This design was run with modified .lib files in place of the original ASAP7 PDK's. Gate delays, capacitances and power were changed (see the excerpt below), so these are not the results of the original ASAP7. The PDK's .lef, .gds and wire RC files are unchanged.

--- config.mk ---
export PLATFORM = asap7
export DESIGN_NAME = instruction_fetch
export DESIGN_NICKNAME = d
export VERILOG_FILES = /design/src/rtl/instruction_fetch.sv
export SDC_FILE = /design/constraint.sdc
export NUM_CORES = 1
export LEC_CHECK = 0
export BUFFER_PORTS_ARGS = -buffer_cell BUFx2_ASAP7_75t_R
export CORE_ASPECT_RATIO = 1.1
export CORE_MARGIN = 1
export CORE_UTILIZATION = 52
export CORNER = WC
export CTS_CLUSTER_DIAMETER = 20
export DETAILED_ROUTE_END_ITERATION = 16
export PLACE_DENSITY_LB_ADDON = 0.15
export SKIP_LAST_GASP = 1
export SYNTH_ARGS = -nofsm -noshare
export SYNTH_HDL_FRONTEND = slang
export SYNTH_SLANG_ARGS = --single-unit
export WC_NLDM_LIB_FILES = /design/modified/asap7sc7p5t_AO_RVT_SS_nldm_211120.lib /design/modified/asap7sc7p5t_INVBUF_RVT_SS_nldm_220122.lib /design/modified/asap7sc7p5t_OA_RVT_SS_nldm_211120.lib /design/modified/asap7sc7p5t_SIMPLE_RVT_SS_nldm_211120.lib /design/modified/asap7sc7p5t_SEQ_RVT_SS_nldm_220123.lib
--- constraint.sdc ---
# times in ps, capacitances in fF
create_clock -name clk -period 585 [get_ports clk]
set_input_delay 87.75 -clock clk [delete_from_list [all_inputs] [get_ports clk]]
set_output_delay 87.75 -clock clk [all_outputs]
set_load 0.5 [all_outputs]
--- src/rtl/instruction_fetch.sv ---
// instruction_fetch: single-outstanding instruction fetch unit.
//
// Issues one read per instruction to instruction memory, holds the returned
// word for the consumer until it is retired, then advances pc (sequential
// or branch redirect) and fetches again.
//
// Ports
//   clk, reset          : clock, synchronous active-high reset
//   mem_req, mem_addr   : memory read request / address (address = pc)
//   mem_ack, mem_rdata  : memory read data valid / instruction word
//   instruction, pc     : held instruction word and its address
//   instr_valid         : instruction is valid for the consumer
//   instr_ready         : consumer retires the held instruction
//   branch_taken/target : redirect applied on retire
//   fetch_err           : sticky fetch timeout flag
//
// Build option
//   FETCH_TIMEOUT_EN : when defined, a FETCH that sees no mem_ack for
//                      TIMEOUT_CYCLES cycles enters ERR and sets fetch_err.
//                      When undefined, FETCH waits forever and fetch_err = 0.
module instruction_fetch #(
    parameter logic [63:0] RESET_PC       = 64'h0000_0000_0000_0000,
    parameter int unsigned TIMEOUT_CYCLES = 16
) (
    input  logic        clk,
    input  logic        reset,
    output logic        mem_req,
    output logic [63:0] mem_addr,
    input  logic        mem_ack,
    input  logic [31:0] mem_rdata,
    output logic [31:0] instruction,
    output logic [63:0] pc,
    output logic        instr_valid,
    input  logic        instr_ready,
    input  logic        branch_taken,
    input  logic [63:0] branch_target,
    output logic        fetch_err
);

    localparam logic [31:0] NOP_INSTR = 32'h0000_0013;

    typedef enum logic [1:0] {
        IDLE  = 2'd0,
        FETCH = 2'd1,
        VALID = 2'd2,
        ERR   = 2'd3
    } state_t;

    state_t state;

    // A zero-cycle timeout is meaningless; reject it at elaboration.
    if (TIMEOUT_CYCLES < 1) begin : g_bad_timeout
        $error("instruction_fetch: TIMEOUT_CYCLES must be at least 1");
    end

    // The request address is always the pc register.
    assign mem_addr = pc;

`ifdef FETCH_TIMEOUT_EN
    localparam int unsigned CNT_W = $clog2(TIMEOUT_CYCLES + 1);
    localparam logic [CNT_W-1:0] CNT_LAST = CNT_W'(TIMEOUT_CYCLES - 1);

    logic [CNT_W-1:0] tcnt;
    logic             err_q;

    assign fetch_err = err_q;
`else
    assign fetch_err = 1'b0;
`endif

    // Fetch FSM; all outputs are registered alongside the state.
    always_ff @(posedge clk) begin
        if (reset) begin
            state       <= IDLE;
            pc          <= RESET_PC;
            instruction <= NOP_INSTR;
            instr_valid <= 1'b0;
            mem_req     <= 1'b0;
`ifdef FETCH_TIMEOUT_EN
            tcnt        <= '0;
            err_q       <= 1'b0;
`endif
        end else begin
            case (state)
                IDLE: begin
                    state   <= FETCH;
                    mem_req <= 1'b1;
`ifdef FETCH_TIMEOUT_EN
                    tcnt    <= '0;
`endif
                end

                FETCH: begin
                    if (mem_ack) begin
                        // An ack in the limit cycle still wins over the timeout.
                        instruction <= mem_rdata;
                        instr_valid <= 1'b1;
                        mem_req     <= 1'b0;
                        state       <= VALID;
                    end
`ifdef FETCH_TIMEOUT_EN
                    else if (tcnt == CNT_LAST) begin
                        mem_req <= 1'b0;
                        err_q   <= 1'b1;
                        state   <= ERR;
                    end else begin
                        tcnt <= tcnt + CNT_W'(1);
                    end
`endif
                end

                VALID: begin
                    if (instr_ready) begin
                        // Redirect targets are forced to word alignment.
                        pc          <= branch_taken ? {branch_target[63:2], 2'b00}
                                                    : pc + 64'd4;
                        instr_valid <= 1'b0;
                        mem_req     <= 1'b1;
                        state       <= FETCH;
`ifdef FETCH_TIMEOUT_EN
                        tcnt        <= '0;
`endif
                    end
                end

                ERR: begin
                    state <= ERR;
                end

                default: begin
                    state <= IDLE;
                end
            endcase
        end
    end

endmodule

--- asap7_excerpts/config.mk ---
# Some lines of asap7/config.mk
# A value set with ?= is a default, which the design's own settings replace.
export DONT_USE_CELLS          = *x1p*_ASAP7* *xp*_ASAP7*
export DONT_USE_CELLS          += SDF* ICG*
export IO_PLACER_H             ?= M4
export IO_PLACER_V             ?= M5
export PLACE_DENSITY ?= 0.60
export MIN_ROUTING_LAYER       ?= M2
export MIN_CLK_ROUTING_LAYER   ?= M4
export MAX_ROUTING_LAYER       ?= M7
--- asap7_excerpts/tech.lef ---
# Some lines of asap7/lef/asap7_tech_1x_201209.lef
LAYER M2
  TYPE ROUTING ;
  DIRECTION HORIZONTAL ;
  WIDTH 0.018 ;
  PITCH 0.045 0.036 ;
END M2
LAYER M3
  TYPE ROUTING ;
  DIRECTION VERTICAL ;
  PITCH 0.036 ;
  WIDTH 0.018 ;
END M3
LAYER M4
  TYPE ROUTING ;
  DIRECTION HORIZONTAL ;
  PITCH 0.048 ;
  WIDTH 0.024 ;
END M4
LAYER M5
  TYPE ROUTING ;
  DIRECTION VERTICAL ;
  PITCH 0.048 ;
  WIDTH 0.024 ;
END M5
LAYER M6
  TYPE ROUTING ;
  DIRECTION HORIZONTAL ;
  PITCH 0.064 ;
  WIDTH 0.032 ;
END M6
LAYER M7
  TYPE ROUTING ;
  DIRECTION VERTICAL ;
  PITCH 0.064 ;
  WIDTH 0.032 ;
  TYPE ROUTING ;
  DIRECTION VERTICAL ;
END M7
# Some lines of asap7/lef/asap7sc7p5t_28_R_1x_220121a.lef
SITE asap7sc7p5t
  CLASS CORE ;
  SIZE 0.054 BY 0.270 ;
END asap7sc7p5t
--- asap7_excerpts/setRC.tcl ---
# Some lines of asap7/setRC.tcl
# kohm/um and fF/um, for estimates until the routed wires are extracted.
set_layer_rc -layer M2 -resistance 4.62311E-02 -capacitance 1.84542E-01
set_layer_rc -layer M3 -resistance 3.63251E-02 -capacitance 1.53955E-01
set_layer_rc -layer M4 -resistance 2.03083E-02 -capacitance 1.89434E-01
set_layer_rc -layer M5 -resistance 1.93005E-02 -capacitance 1.71593E-01
set_layer_rc -layer M6 -resistance 1.18619E-02 -capacitance 1.76146E-01
set_layer_rc -layer M7 -resistance 1.25311E-02 -capacitance 1.47030E-01
set_wire_rc -signal -resistance 3.23151E-02 -capacitance 1.73323E-01
set_wire_rc -clock -resistance 5.13971E-02 -capacitance 1.44549E-01
--- asap7_excerpts/modified/cells.lib ---
/* modified .lib (not the original values) */
/* Excerpt of the modified library that the flow read. It holds, for a selection of cell families,
   the type with the most instances after synthesis of the first run. Some cells of the worst setup
   path after synthesis of the first run are included. Delay tables are given for some arcs of that
   path, cut to the rows and columns near its slews and loads. Further tables are examples, with
   their first few index points only. All files have the units and conditions of the first. Other
   cells, attributes and tables are omitted. */
/* /design/modified/asap7sc7p5t_AO_RVT_SS_nldm_211120.lib (modified) */
library (asap7sc7p5t_AO_RVT_SS_nldm_211120) {
  delay_model : table_lookup;
  capacitive_load_unit (1,ff);
  leakage_power_unit : "1pW";
  time_unit : "1ps";
  voltage_unit : "1V";
  input_threshold_pct_fall : 50;
  input_threshold_pct_rise : 50;
  nom_voltage : 0.63;
  output_threshold_pct_fall : 50;
  output_threshold_pct_rise : 50;
  slew_lower_threshold_pct_fall : 10;
  slew_lower_threshold_pct_rise : 10;
  slew_upper_threshold_pct_fall : 90;
  slew_upper_threshold_pct_rise : 90;
  lu_table_template (delay_template_7x7_x1) {
    variable_1 : input_net_transition;
    variable_2 : total_output_net_capacitance;
  }
  cell (AO21x1_ASAP7_75t_R) {
    area : 0.08748;
    leakage_power () {
      value : 2329.53;
    }
    pin (Y) {
      direction : output;
      function : "(A1 * A2) + (B)";
      timing () {
        related_pin : "A1";
        timing_sense : positive_unate;
        timing_type : combinational;
        cell_rise (delay_template_7x7_x1) {
          index_1 ("5, 10, 20");
          index_2 ("0.72, 1.44");
          values ( \
            "21.0961, 25.5853", \
            "22.1757, 26.6675", \
            "24.2637, 28.7262" \
          );
        }
      }
    }
    pin (A1) {
      direction : input;
      capacitance : 0.504216;
      rise_capacitance : 0.504216;
      fall_capacitance : 0.496919;
    }
    pin (A2) {
      direction : input;
      capacitance : 0.517687;
      rise_capacitance : 0.517454;
      fall_capacitance : 0.517687;
    }
    pin (B) {
      direction : input;
      capacitance : 0.518558;
      rise_capacitance : 0.514834;
      fall_capacitance : 0.518558;
    }
  }
}
/* /design/modified/asap7sc7p5t_INVBUF_RVT_SS_nldm_220122.lib (modified) */
library (asap7sc7p5t_INVBUF_RVT_SS_nldm_211120) {
  lu_table_template (delay_template_7x7_x1) {
    variable_1 : input_net_transition;
    variable_2 : total_output_net_capacitance;
  }
  power_lut_template (power_template_7x7_x1) {
    variable_1 : input_transition_time;
    variable_2 : total_output_net_capacitance;
  }
  cell (BUFx2_ASAP7_75t_R) {
    area : 0.0729;
    leakage_power () {
      value : 2828.85;
    }
    pin (Y) {
      direction : output;
      function : "A";
      internal_power () {
        related_pin : "A";
        rise_power (power_template_7x7_x1) {
          index_1 ("5, 10, 20");
          index_2 ("1.44, 2.88, 5.76");
          values ( \
            "0.136934, 0.143171, 0.148052", \
            "0.135041, 0.141069, 0.146002", \
            "0.130876, 0.135984, 0.141192" \
          );
        }
      }
    }
    pin (A) {
      direction : input;
      capacitance : 0.38494;
      rise_capacitance : 0.38494;
      fall_capacitance : 0.384845;
    }
  }
  cell (BUFx6f_ASAP7_75t_R) {
    area : 0.1458;
    pin (Y) {
      direction : output;
      function : "A";
      timing () {
        related_pin : "A";
        timing_sense : positive_unate;
        timing_type : combinational;
        cell_fall (delay_template_7x7_x1) {
          index_1 ("20, 40");
          index_2 ("2.88, 5.76");
          values ( \
            "24.487, 27.3636", \
            "30.3355, 33.2318" \
          );
        }
      }
    }
    pin (A) {
      direction : input;
      capacitance : 0.850622;
      rise_capacitance : 0.850622;
      fall_capacitance : 0.849695;
    }
  }
  cell (INVx1_ASAP7_75t_R) {
    area : 0.04374;
    leakage_power () {
      value : 700.086;
    }
    pin (Y) {
      direction : output;
      function : "!A";
      timing () {
        related_pin : "A";
        timing_sense : negative_unate;
        timing_type : combinational;
        cell_rise (delay_template_7x7_x1) {
          index_1 ("5, 10, 20");
          index_2 ("0.72, 1.44");
          values ( \
            "9.33987, 13.7459", \
            "11.0032, 15.4396", \
            "14.2974, 18.8271" \
          );
        }
      }
    }
    pin (A) {
      direction : input;
      capacitance : 0.555615;
      rise_capacitance : 0.555615;
      fall_capacitance : 0.554988;
    }
  }
}
/* /design/modified/asap7sc7p5t_OA_RVT_SS_nldm_211120.lib (modified) */
library (asap7sc7p5t_OA_RVT_SS_nldm_211120) {
  lu_table_template (delay_template_7x7_x1) {
    variable_1 : input_net_transition;
    variable_2 : total_output_net_capacitance;
  }
  cell (OA211x2_ASAP7_75t_R) {
    area : 0.11664;
    leakage_power () {
      value : 3120.16;
    }
    pin (Y) {
      direction : output;
      function : "(A1 * B * C) + (A2 * B * C)";
      timing () {
        related_pin : "A1";
        timing_sense : positive_unate;
        timing_type : combinational;
        cell_rise (delay_template_7x7_x1) {
          index_1 ("5, 10");
          index_2 ("1.44, 2.88, 5.76");
          values ( \
            "24.2137, 28.3894, 35.3791", \
            "25.1017, 29.2671, 36.2653" \
          );
        }
      }
    }
    pin (A1) {
      direction : input;
      capacitance : 0.325813;
      rise_capacitance : 0.324039;
      fall_capacitance : 0.325813;
    }
    pin (A2) {
      direction : input;
      capacitance : 0.34661;
      rise_capacitance : 0.34661;
      fall_capacitance : 0.346286;
    }
    pin (B) {
      direction : input;
      capacitance : 0.262758;
      rise_capacitance : 0.262758;
      fall_capacitance : 0.259153;
    }
    pin (C) {
      direction : input;
      capacitance : 0.270112;
      rise_capacitance : 0.270112;
      fall_capacitance : 0.265154;
    }
  }
}
/* /design/modified/asap7sc7p5t_SIMPLE_RVT_SS_nldm_211120.lib (modified) */
library (asap7sc7p5t_SIMPLE_RVT_SS_nldm_211120) {
  lu_table_template (delay_template_7x7_x1) {
    variable_1 : input_net_transition;
    variable_2 : total_output_net_capacitance;
  }
  power_lut_template (power_template_7x7_x1) {
    variable_1 : input_transition_time;
    variable_2 : total_output_net_capacitance;
  }
  cell (AND3x1_ASAP7_75t_R) {
    area : 0.08748;
    leakage_power () {
      value : 1477.64;
    }
    pin (Y) {
      direction : output;
      function : "(A * B * C)";
    }
    pin (A) {
      direction : input;
      capacitance : 0.471854;
      rise_capacitance : 0.47046;
      fall_capacitance : 0.471854;
    }
    pin (B) {
      direction : input;
      capacitance : 0.439574;
      rise_capacitance : 0.439574;
      fall_capacitance : 0.431706;
    }
    pin (C) {
      direction : input;
      capacitance : 0.438895;
      rise_capacitance : 0.438895;
      fall_capacitance : 0.429506;
    }
  }
  cell (AND4x2_ASAP7_75t_R) {
    area : 0.11664;
    pin (Y) {
      direction : output;
      function : "(A * B * C * D)";
      timing () {
        related_pin : "B";
        timing_sense : positive_unate;
        timing_type : combinational;
        cell_rise (delay_template_7x7_x1) {
          index_1 ("10, 20, 40");
          index_2 ("1.44, 2.88");
          values ( \
            "43.5417, 49.8416", \
            "45.5355, 51.8208", \
            "49.4754, 55.8884" \
          );
        }
      }
    }
    pin (A) {
      direction : input;
      capacitance : 0.474649;
      rise_capacitance : 0.474298;
      fall_capacitance : 0.474649;
    }
    pin (B) {
      direction : input;
      capacitance : 0.438725;
      rise_capacitance : 0.438725;
      fall_capacitance : 0.430524;
    }
    pin (C) {
      direction : input;
      capacitance : 0.435604;
      rise_capacitance : 0.435604;
      fall_capacitance : 0.426623;
    }
    pin (D) {
      direction : input;
      capacitance : 0.450803;
      rise_capacitance : 0.450803;
      fall_capacitance : 0.440801;
    }
  }
  cell (NAND2x1_ASAP7_75t_R) {
    area : 0.08748;
    leakage_power () {
      value : 1693.03;
    }
    pin (Y) {
      direction : output;
      function : "(!A) + (!B)";
    }
    pin (A) {
      direction : input;
      capacitance : 0.887903;
      rise_capacitance : 0.887903;
      fall_capacitance : 0.856723;
    }
    pin (B) {
      direction : input;
      capacitance : 0.887466;
      rise_capacitance : 0.887378;
      fall_capacitance : 0.887466;
    }
  }
  cell (NAND3x1_ASAP7_75t_R) {
    area : 0.16038;
    pin (Y) {
      direction : output;
      function : "(!A) + (!B) + (!C)";
      timing () {
        related_pin : "C";
        timing_sense : negative_unate;
        timing_type : combinational;
        cell_rise (delay_template_7x7_x1) {
          index_1 ("20, 40, 80");
          index_2 ("0.72, 1.44, 2.88");
          values ( \
            "30.3398, 36.2281, 47.3829", \
            "39.0643, 44.9514, 56.2257", \
            "53.4174, 60.958, 74.0495" \
          );
        }
      }
    }
    pin (A) {
      direction : input;
      capacitance : 1.15709;
      rise_capacitance : 1.15603;
      fall_capacitance : 1.15709;
    }
    pin (B) {
      direction : input;
      capacitance : 1.12427;
      rise_capacitance : 1.12427;
      fall_capacitance : 1.08217;
    }
    pin (C) {
      direction : input;
      capacitance : 1.07451;
      rise_capacitance : 1.07451;
      fall_capacitance : 1.02417;
    }
  }
  cell (NOR2x1_ASAP7_75t_R) {
    area : 0.08748;
    leakage_power () {
      value : 1758.29;
    }
    pin (Y) {
      direction : output;
      function : "(!A * !B)";
      timing () {
        related_pin : "A";
        timing_sense : negative_unate;
        timing_type : combinational;
        cell_rise (delay_template_7x7_x1) {
          index_1 ("5, 10, 20");
          index_2 ("0.72, 1.44");
          values ( \
            "11.5741, 15.4337", \
            "12.9287, 16.817", \
            "15.2738, 19.1911" \
          );
        }
      }
    }
    pin (A) {
      direction : input;
      capacitance : 0.883793;
      rise_capacitance : 0.858306;
      fall_capacitance : 0.883793;
    }
    pin (B) {
      direction : input;
      capacitance : 0.898315;
      rise_capacitance : 0.898315;
      fall_capacitance : 0.896695;
    }
  }
  cell (OR4x1_ASAP7_75t_R) {
    area : 0.10206;
    leakage_power () {
      value : 991.632;
    }
    pin (Y) {
      direction : output;
      function : "(A) + (B) + (C) + (D)";
      internal_power () {
        related_pin : "D";
        rise_power (power_template_7x7_x1) {
          index_1 ("5, 10");
          index_2 ("0.72, 1.44, 2.88");
          values ( \
            "0.135608, 0.140317, 0.144173", \
            "0.132564, 0.137166, 0.141267" \
          );
        }
      }
    }
    pin (A) {
      direction : input;
      capacitance : 0.426571;
      rise_capacitance : 0.426571;
      fall_capacitance : 0.424401;
    }
    pin (B) {
      direction : input;
      capacitance : 0.392608;
      rise_capacitance : 0.38768;
      fall_capacitance : 0.392608;
    }
    pin (C) {
      direction : input;
      capacitance : 0.389507;
      rise_capacitance : 0.383419;
      fall_capacitance : 0.389507;
    }
    pin (D) {
      direction : input;
      capacitance : 0.404208;
      rise_capacitance : 0.396774;
      fall_capacitance : 0.404208;
    }
  }
  cell (OR5x1_ASAP7_75t_R) {
    area : 0.11664;
    pin (Y) {
      direction : output;
      function : "(A) + (B) + (C) + (D) + (E)";
      timing () {
        related_pin : "E";
        timing_sense : positive_unate;
        timing_type : combinational;
        cell_fall (delay_template_7x7_x1) {
          index_1 ("10, 20, 40");
          index_2 ("0.72, 1.44");
          values ( \
            "58.1596, 63.9057", \
            "59.7079, 65.4437", \
            "62.2053, 67.9382" \
          );
        }
      }
    }
    pin (A) {
      direction : input;
      capacitance : 0.371955;
      rise_capacitance : 0.371955;
      fall_capacitance : 0.370352;
    }
    pin (B) {
      direction : input;
      capacitance : 0.334749;
      rise_capacitance : 0.329947;
      fall_capacitance : 0.334749;
    }
    pin (C) {
      direction : input;
      capacitance : 0.333559;
      rise_capacitance : 0.327309;
      fall_capacitance : 0.333559;
    }
    pin (D) {
      direction : input;
      capacitance : 0.334545;
      rise_capacitance : 0.327182;
      fall_capacitance : 0.334545;
    }
    pin (E) {
      direction : input;
      capacitance : 0.363186;
      rise_capacitance : 0.355062;
      fall_capacitance : 0.363186;
    }
  }
  cell (TIELOx1_ASAP7_75t_R) {
    area : 0.04374;
    leakage_power () {
      value : 2.16296;
    }
    pin (L) {
      direction : output;
      function : "0";
    }
  }
}
/* /design/modified/asap7sc7p5t_SEQ_RVT_SS_nldm_220123.lib (modified) */
library (asap7sc7p5t_SEQ_RVT_SS_nldm_220123) {
  lu_table_template (delay_template_7x7) {
    variable_1 : input_net_transition;
    variable_2 : total_output_net_capacitance;
  }
  power_lut_template (passive_power_template_7x1) {
    variable_1 : input_transition_time;
  }
  cell (DFFHQNx1_ASAP7_75t_R) {
    area : 0.2916;
    leakage_power () {
      value : 2864.9;
    }
    pin (QN) {
      direction : output;
      function : "IQN";
      timing () {
        related_pin : "CLK";
        timing_sense : non_unate;
        timing_type : rising_edge;
        cell_fall (delay_template_7x7) {
          index_1 ("5, 10");
          index_2 ("0.72, 1.44, 2.88");
          values ( \
            "63.4278, 71.0714, 83.103", \
            "65.0957, 72.7353, 84.779" \
          );
        }
      }
    }
    pin (CLK) {
      direction : input;
      capacitance : 0.312647;
      rise_capacitance : 0.312597;
      fall_capacitance : 0.312647;
      internal_power () {
        when : "(!D * !QN)";
        fall_power (passive_power_template_7x1) {
          index_1 ("5, 10, 20");
          values ( \
            "0.735622, 0.732194, 0.725516" \
          );
        }
      }
    }
    pin (D) {
      direction : input;
      capacitance : 0.367308;
      rise_capacitance : 0.367308;
      fall_capacitance : 0.36306;
    }
    ff (IQN,IQNN) {
      clocked_on : "CLK";
      next_state : "!D";
    }
  }
}
# results with the modified .lib
### The excerpt's cells in the synthesized netlist of the first run

Instances and area
* BUFx2: count 180, total area 13.122 µm²
* INVx1: count 132, total area 5.774 µm²
* DFFHQNx1: count 98, total area 28.577 µm²
* AO21x1: count 66, total area 5.774 µm²
* OR4x1: count 63, total area 6.430 µm²
* NAND2x1: count 63, total area 5.511 µm²
* OA211x2: count 34, total area 3.966 µm²
* NOR2x1: count 18, total area 1.575 µm²
* OR5x1: count 17, total area 1.983 µm²
* AND3x1: count 16, total area 1.400 µm²
* NAND3x1: count 2, total area 0.321 µm²
* AND4x2: count 2, total area 0.233 µm²
* BUFx6f: count 1, total area 0.146 µm²
* TIELOx1: count 1, total area 0.044 µm²
* types not in the excerpt (19): count 215, total area 23.226 µm²
* all cells: count 908, total area 98.080 µm²

### Worst setup path after synthesis of the first run, arc by arc

Ideal clock, no wire load.

* kind: register to register
* launch clock arrival: 0.0 ps

Arc by arc
* DFFHQNx1: pins CLK -> QN, edge in and out rise -> fall, slew at the input 0.0 ps, fanout 6, load 2.49 fF, cell delay 78.2 ps, arrival at the output 78.2 ps
* OR4x1: pins D -> Y, edge in and out fall -> fall, slew at the input 46.9 ps, fanout 3, load 1.29 fF, cell delay 55.8 ps, arrival at the output 133.9 ps
* OR5x1: pins E -> Y, edge in and out fall -> fall, slew at the input 23.3 ps, fanout 1, load 0.85 fF, cell delay 61.2 ps, arrival at the output 195.1 ps
* BUFx6f: pins A -> Y, edge in and out fall -> fall, slew at the input 22.4 ps, fanout 6, load 4.22 fF, cell delay 26.5 ps, arrival at the output 221.6 ps
* OR5x1: pins E -> Y, edge in and out fall -> fall, slew at the input 12.4 ps, fanout 2, load 0.82 fF, cell delay 59.3 ps, arrival at the output 281.0 ps
* OR4x1: pins C -> Y, edge in and out fall -> fall, slew at the input 22.2 ps, fanout 4, load 2.62 fF, cell delay 59.7 ps, arrival at the output 340.6 ps
* NAND3x1: pins C -> Y, edge in and out fall -> rise, slew at the input 33.7 ps, fanout 1, load 0.44 fF, cell delay 34.0 ps, arrival at the output 374.6 ps
* AND4x2: pins B -> Y, edge in and out rise -> rise, slew at the input 34.5 ps, fanout 1, load 0.37 fF, cell delay 43.6 ps, arrival at the output 418.3 ps

* data arrival time: 418.3 ps
* required time: 558.4 ps
* path slack: 140.1 ps

# results with the modified .lib
==> results of run 1 <==
## layer usage
| layer | share of wire (%) | vias to the layer above |
|---|---|---|
| M7 | 0 | - |
| M6 | 0.081 | 0 |
| M5 | 5.9 | 2 |
| M4 | 12 | 154 |
| M3 | 46 | 651 |
| M2 | 36 | 4377 |
| M1 | - | 3234 |
## cell families after synthesis
kind of cell | count (synthesis) | share of synthesized area [%]
and+or+nand+nor | 279 | 27.3
other | 1 | 0.0446
DFF | 98 | 29.1
AOI/OAI and AO/OA | 215 | 24.0
buffers and inverters | 315 | 19.6
## power groups by stage
stage | sequential, mW | combinational, mW | clock [mW]
floorplan | 0.282 | 0.0434 | 0
global placement | 0.283 | 0.0562 | 0
detailed placement | 0.283 | 0.0565 | 0
CTS | 0.273 | 0.0568 | 0.0805
global route | 0.273 | 0.0597 | 0.0849
finish | 0.273 | 0.0565 | 0.0799
## final cells by class
| class | count | share of cell area (%) |
|---|---|---|
| clock buffers | 10 | 1.02 |
| clock inverters | 6 | 0.502 |
| inverters | 132 | 5.26 |
| multi-input cells | 494 | 45.5 |
| flip-flops and latches | 98 | 25.9 |
| well taps | 106 | 2.80 |
| tie cells | 5 | 0.198 |
| repair buffers | 270 | 18.8 |
## Yosys cell counts, drive strengths merged
cell,n
BUF,183
INV,132
DFFHQN,98
AO21,66
OR4,65
NAND2,63
OR3,44
OA211,34
OA21,30
AO32,29
OR2,24
AOI21,18
NOR2,18
OR5,18
AND3,16
AND4,13
AO22,13
AND2,11
AO221,11
OAI21,10
NOR3,5
NAND3,2
AOI211,1
AOI221,1
AOI22,1
OA31,1
TIELO,1
## sequential cells by signal, summed over array words and instances (netlist names)
| name | cells |
|---|---|
| mem_addr | 62 |
| mem_req | 1 |
| state | 2 |
| instruction | 32 |
| instr_valid | 1 |
## worst min-delay path by stage
| stage | slack [ps] | cells after the start | start | to |
|---|---|---|---|---|
| floorplan | 76 | 2 | instr_valid | instr_valid |
| global placement | 79 | 2 | instr_valid | instr_valid |
| detailed placement | 81 | 2 | instr_valid | instr_valid |
| CTS | 32 | 2 | mem_rdata[10] | instruction[10] |
| global route | 27 | 2 | mem_rdata[6] | instruction[6] |
| finish | 35 | 2 | mem_rdata[6] | instruction[6] |
==> run summary, run 1 <==
GLOBAL ROUTE
-------------------------------------------------------------------------------------------------
GRT Residual Overflow ..............................................................            0
Global-route total usage across every layer ........................................        11.8%
Global-route wire length before repair .............................................      3790 um
Global routing M4 resource utilization .............................................        3.58%
Most heavily used metal layer in global routing ....................................           M2
Largest net degree at the start of global routing ..................................           68
Number of global-route vias before repair ..........................................         7762
Global-route track usage on M2 .....................................................        26.5%
M3 track utilization from global routing ...........................................        23.1%

TIMING
-------------------------------------------------------------------------------------------------
Worst Skew .........................................................................      7.58 ps
Slew Limit Fails ...................................................................            0
Final setup vio count ..............................................................            0
Slew at the pin closest to its max-slew limit ......................................       164 ps
Fmax ...............................................................................     2.09 GHz
Final-layout setup total negative slack ............................................         0 ps
Hold Violations, Final .............................................................            0
Relative slew slack ................................................................        48.7%
Final critical path time including I/O delays and setup ............................       479 ps
Part of the cycle the worst path needs .............................................        81.9%
Setup repair after global routing missed its margin ................................           no
Final Worst Setup Slack ............................................................       106 ps
Minimum hold slack .................................................................      34.7 ps

PLACED DESIGN
-------------------------------------------------------------------------------------------------
Cell count after placement .........................................................         1105
Routability-driven placement congestion ratio ......................................        0.584
DP Wirelength ......................................................................      1850 um
Count of buffers inserted at the top-level ports ...................................          256
Area of placed instances ...........................................................      109 um2
Worst slack at placement ...........................................................       110 ps

WORST SETUP PATH
-------------------------------------------------------------------------------------------------
Type of destination of the critical path ...........................................     register
Launch instance of the worst register-to-register path ............................. mem_addr[17]
Crit-path max cell delay ...........................................................        95 ps
Endpoint required time on the critical path ........................................       644 ps
Critical-path top delay cell ....................................................... DFFHQNx1_ASAP7_75t_R
Worst flop-to-flop path endpoint ................................................... mem_addr[43]
Worst path top cell family by delay ................................................ simple AND/OR/NAND/NOR gates
WP buf/inv .........................................................................            0
Logic depth of the worst register-to-register path .................................            6
Critical setup path kind ........................................................... register to register
Startpoint type of the worst setup path ............................................     register
Setup slack of the worst register-to-register path .................................       106 ps
Number of gates on the worst path with buffers counted .............................            6
Setup crit start ................................................................... mem_addr[17]
Critical path cell sequence ........................................................ OR4x1 > OR5x1 > OR5x1 > OR4x1 > NAND3x1 > AND4x2
Maximum fanout count along the critical path .......................................            6
Arrival time of data at the critical path endpoint .................................       538 ps
Critical path destination .......................................................... mem_addr[43]

FINISH
-------------------------------------------------------------------------------------------------
Final Non-Filler Cells .............................................................         1121
Final Core Density .................................................................        59.0%
Combined flip-flop and latch cell area .............................................     28.6 um2
Net count of the finished layout ...................................................         1111
Most common cell after layout, fill and taps aside ................................. BUFx2_ASAP7_75t_R
Multi-input combinational cell area ................................................     50.2 um2
Filler Cells Inserted ..............................................................         1163
ANT cells ..........................................................................            0
Most frequent cells in the layout .................................................. BUFx2_ASAP7_75t_R (255), INVx1_ASAP7_75t_R (130), DFFHQNx1_ASAP7_75t_R (98)
Signed area change from the synthesized netlist to the final layout ................        12.5%
Fraction of final layout cells with drive strength greater than 1 ..................        38.7%
Finished layout cell area ..........................................................      110 um2

PWR
-------------------------------------------------------------------------------------------------
Peak supply drop ...................................................................      1.17 mV
Total Power Consumption ............................................................       409 uW
Pint ...............................................................................       333 uW
Power density over the cells .......................................................  3710 nW/um2
Part of the total power dissipated in the clock network ............................        19.5%
Sequential fraction of design power ................................................        66.7%
Logic gate share of total power ....................................................        13.8%
Net switching fraction of the power ................................................        18.2%
Standby leakage power ..............................................................      1880 nW
Switching power ....................................................................      74.4 uW

CTS
-------------------------------------------------------------------------------------------------
CTS buffer count ...................................................................            9
# H-tree levels ....................................................................            3
Max clock buf depth ................................................................            2
Number of clock sinks seen by CTS ..................................................           98
Clock latency on the worst-skew pair ...............................................        79 ps
CTS tree ...........................................................................        built
Clock transition at the registers of the reported paths ............................        37 ps
Post-cts resize count ..............................................................            0
Post-CTS Setup Inserts .............................................................            0
Post-CTS Hold Buffers ..............................................................            0
Buffer cell driving the clock tree root ............................................ BUFx4_ASAP7_75t_R

SYNTHESIS
-------------------------------------------------------------------------------------------------
Top cell type by total area after synthesis ........................................ DFFHQNx1_ASAP7_75t_R
Synth area leaders ................................................................. DFFHQNx1_ASAP7_75t_R (29%), BUFx2_ASAP7_75t_R (13%), OR4x1_ASAP7_75t_R (6.6%)
Cell area after technology mapping .................................................     98.1 um2
Synthesized instance count .........................................................          908
Sequential-to-total area share from yosys stat .....................................        29.1%
Number of distinct library cell variants in the gate-level netlist after synthesis .           33
#FFs+latches synth .................................................................           98
Fraction of post-synthesis cell area in the top cell type by area ..................        29.1%
Number of warnings reported in the yosys synthesis log .............................            1
Avg Inst Size Synth ................................................................    0.108 um2

ROUTING
-------------------------------------------------------------------------------------------------
Starting DRT DRC Count .............................................................          222
WL M2 ..............................................................................       888 um
Routed length per instance .........................................................      2.21 um
M4 wire length .....................................................................       303 um
Number of nets with antenna violations after routing ...............................            0
DRC errors left ....................................................................            0
Via count ..........................................................................         8418
Aggregate routed wire length .......................................................      2480 um
First-pass iteration count of the detailed router ..................................            4
Routed wl M3 .......................................................................      1140 um
Detailed-route vias per instance ...................................................         7.51

JOB
-------------------------------------------------------------------------------------------------
# Max-Cap Violations ...............................................................            0

DIE
-------------------------------------------------------------------------------------------------
Initial core utilization ...........................................................        52.4%
Placeable core region ..............................................................      187 um2
I/O pin count ......................................................................          264
Die width ..........................................................................      15.1 um
Row cnt ............................................................................           53
Die extent in y ....................................................................      16.4 um
Total die area .....................................................................      248 um2

OUTCOME
-------------------------------------------------------------------------------------------------
Result of the run .................................................................. finished clean

MIN PATH
-------------------------------------------------------------------------------------------------
Min-Delay Path Class ............................................................... primary input to register

(Power assumes the default switching activity.)
==> inputs of run 2 (changes only) <==
Settings changed: CORE_UTILIZATION 52 to 47.
Clock period 585 ps to 390 ps, I/O delays scaled along.
# results with the modified .lib
==> run summary, run 2 (same netlist as run 1, synthesis figures left out) <==
TIMING
----------------------------------------------------------------------------------
Worst Skew ..........................................................      5.51 ps   -2.07 ps
Relative slew slack .................................................        68.9%   +20 points
Slew at the pin closest to its max-slew limit .......................      99.5 ps   -64.7 ps
Final Worst Setup Slack .............................................     -50.5 ps   -157 ps
Slew Limit Fails ....................................................            0   unchanged
Final setup vio count ...............................................           33   +33
Final critical path time including I/O delays and setup .............       441 ps   -38.5 ps
Part of the cycle the worst path needs ..............................         113%   +31 points
Fmax ................................................................     2.27 GHz   +8.7%
Setup repair after global routing missed its margin .................          yes
Hold Violations, Final ..............................................            0   unchanged
Final-layout setup total negative slack .............................      -946 ps   -946 ps

PWR
----------------------------------------------------------------------------------
Standby leakage power ...............................................      2540 nW   +35%
Peak supply drop ....................................................      1.69 mV   +44%
Power density over the cells ........................................  4980 nW/um2   +34%

FINISH
----------------------------------------------------------------------------------
Combined flip-flop and latch cell area ..............................     28.6 um2   unchanged
ANT cells ...........................................................            0   unchanged
Fraction of final layout cells with drive strength greater than 1 ...        44.6%   +5.9 points
Most frequent cells in the layout ................................... BUFx2_ASAP7_75t_R (256), INVx1_ASAP7_75t_R (129), BUFx6f_ASAP7_75t_R (107)
Net count of the finished layout ....................................         1205   +8.5%
Multi-input combinational cell area .................................     50.8 um2   +1.1%
Final Core Density ..................................................        61.3%   +2.3 points
Final Non-Filler Cells ..............................................         1219   +8.7%
Flip-flop count of the largest register, all copies and words added .           62   unchanged
Filler Cells Inserted ...............................................         1200   +3.2%
Most common cell after layout, fill and taps aside .................. BUFx2_ASAP7_75t_R
Signed area change from the synthesized netlist to the final layout .        27.3%

ROUTING
----------------------------------------------------------------------------------
Detailed-route vias per instance ....................................         7.26   -3.3%
Via count ...........................................................         8850   +5.1%
Starting DRT DRC Count ..............................................          203   -8.6%
DRC errors left .....................................................            0   unchanged
First-pass iteration count of the detailed router ...................            4   unchanged
Routed length per instance ..........................................      2.24 um   +1.1%
Number of nets with antenna violations after routing ................            0   unchanged
Aggregate routed wire length ........................................      2730 um   +9.9%

CTS
----------------------------------------------------------------------------------
CTS buffer count ....................................................            9   unchanged
Buffer cell driving the clock tree root ............................. BUFx4_ASAP7_75t_R
Max clock buf depth .................................................            2   unchanged
CTS tree ............................................................        built
Clock latency on the worst-skew pair ................................        77 ps   -2 ps
Post-CTS Hold Buffers ...............................................            0   unchanged
# H-tree levels .....................................................            3   unchanged
Clock transition at the registers of the reported paths .............        33 ps   -5 ps
Number of clock sinks seen by CTS ...................................           98   unchanged

PLACED DESIGN
----------------------------------------------------------------------------------
Worst slack at placement ............................................     -53.8 ps   -163 ps
Count of buffers inserted at the top-level ports ....................          256   unchanged
DP Wirelength .......................................................      2060 um   +11%
Cell count after placement ..........................................         1186   +7.3%
Routability-driven placement congestion ratio .......................        0.591   +1.2%

OUTCOME
----------------------------------------------------------------------------------
Violated checks ..................................................... negative setup slack
Result of the run ................................................... finished with violations

GLOBAL ROUTE
----------------------------------------------------------------------------------
GRT Residual Overflow ...............................................            0   unchanged
Largest net degree at the start of global routing ...................           50   -26%
Global-route total usage across every layer .........................        11.7%   -0.098 points
Global-route wire length before repair ..............................      4100 um   +8.0%
Number of global-route vias before repair ...........................         8041   +3.6%

DIE
----------------------------------------------------------------------------------
Total die area ......................................................      271 um2   +9.3%
I/O pin count .......................................................          264   unchanged
Placeable core region ...............................................      204 um2   +8.9%
Row cnt .............................................................           55   +3.8%
Die extent in y .....................................................      17.2 um   +4.6%
Die width ...........................................................      15.8 um   +4.5%
Initial core utilization ............................................        48.2%   -4.3 points

WORST SETUP PATH
----------------------------------------------------------------------------------
Type of destination of the critical path ............................     register
Critical setup path kind ............................................ register to register
Maximum fanout count along the critical path ........................            8   +2
Arrival time of data at the critical path endpoint ..................       512 ps   -26 ps
Endpoint required time on the critical path .........................       461 ps   -183 ps
Startpoint type of the worst setup path .............................     register

MIN PATH
----------------------------------------------------------------------------------
Min-Delay Path Class ................................................ primary input to register

JOB
----------------------------------------------------------------------------------
# Max-Cap Violations ................................................            0   unchanged

-- run 2: stage by stage --
step           total power [mW]  hold slack, ps  cell area (um2)
6_report                  0.622            8.92              125
5_1_grt                   0.634            1.12              125
2_1_floorplan             0.487            72.1             98.4
3_3_place_gp              0.514            79.4              120
4_1_cts                   0.623            5.88              124
3_5_place_dp              0.514            78.4              120
-- run 2: what timing repair did --
action / 4_1_cts / 5_1_grt
setup endpoints to repair: 33 / 37
setup buffers: 13 / 4
pin swaps: 35 / 26
resized for setup: 4 / 6
-- run 2: worst max-delay path: stages, from the launching register on --
cell,delay (ps)
DFFHQNx1_ASAP7_75t_R,100
OR4x1_ASAP7_75t_R,65
OR4x1_ASAP7_75t_R,64
BUFx6f_ASAP7_75t_R,32
OR3x2_ASAP7_75t_R,53
OR4x1_ASAP7_75t_R,57
AND4x1_ASAP7_75t_R,24
OR4x1_ASAP7_75t_R,40
-- run 2: where the power goes --
part	total [mW]	switching, mW	internal [mW]
registers	0.409	0.00625	0.402
logic	0.0919	0.0351	0.0546
clock network	0.121	0.0659	0.0552
total	0.622	0.107	0.512
-- run 2: path summary, 6_finish.rpt --
check / startpoint / endpoint / slack (ps) / cells after the start
worst max register to register: mem_addr[7] / mem_addr[58] / -51 / 7
worst min register to register: instr_valid / instr_valid / 78 / 2
worst max-delay path: mem_addr[7] / mem_addr[58] / -51 / 7
worst min-delay path: mem_rdata[25] / instruction[25] / 9 / 2
-- run 2: layout make-up --
cell class              count  area share [%]
clock buffers              12            1.12
repair buffers            364            27.7
inverters                 132            4.66
clock inverters             4           0.257
well taps                 110            2.57
multi-input cells         494            40.7
flip-flops and latches     98            22.9
tie cells                   5           0.175
-- run 2: layer usage --
metal	GRT usage, %	up-vias	wire [um]
M1	-	3420	-
M2	26.9	4613	1000
M3	22.9	672	1270
M4	3.41	145	334
M5	3.99	0	118
M6	0	0	0
M7	0	-	0
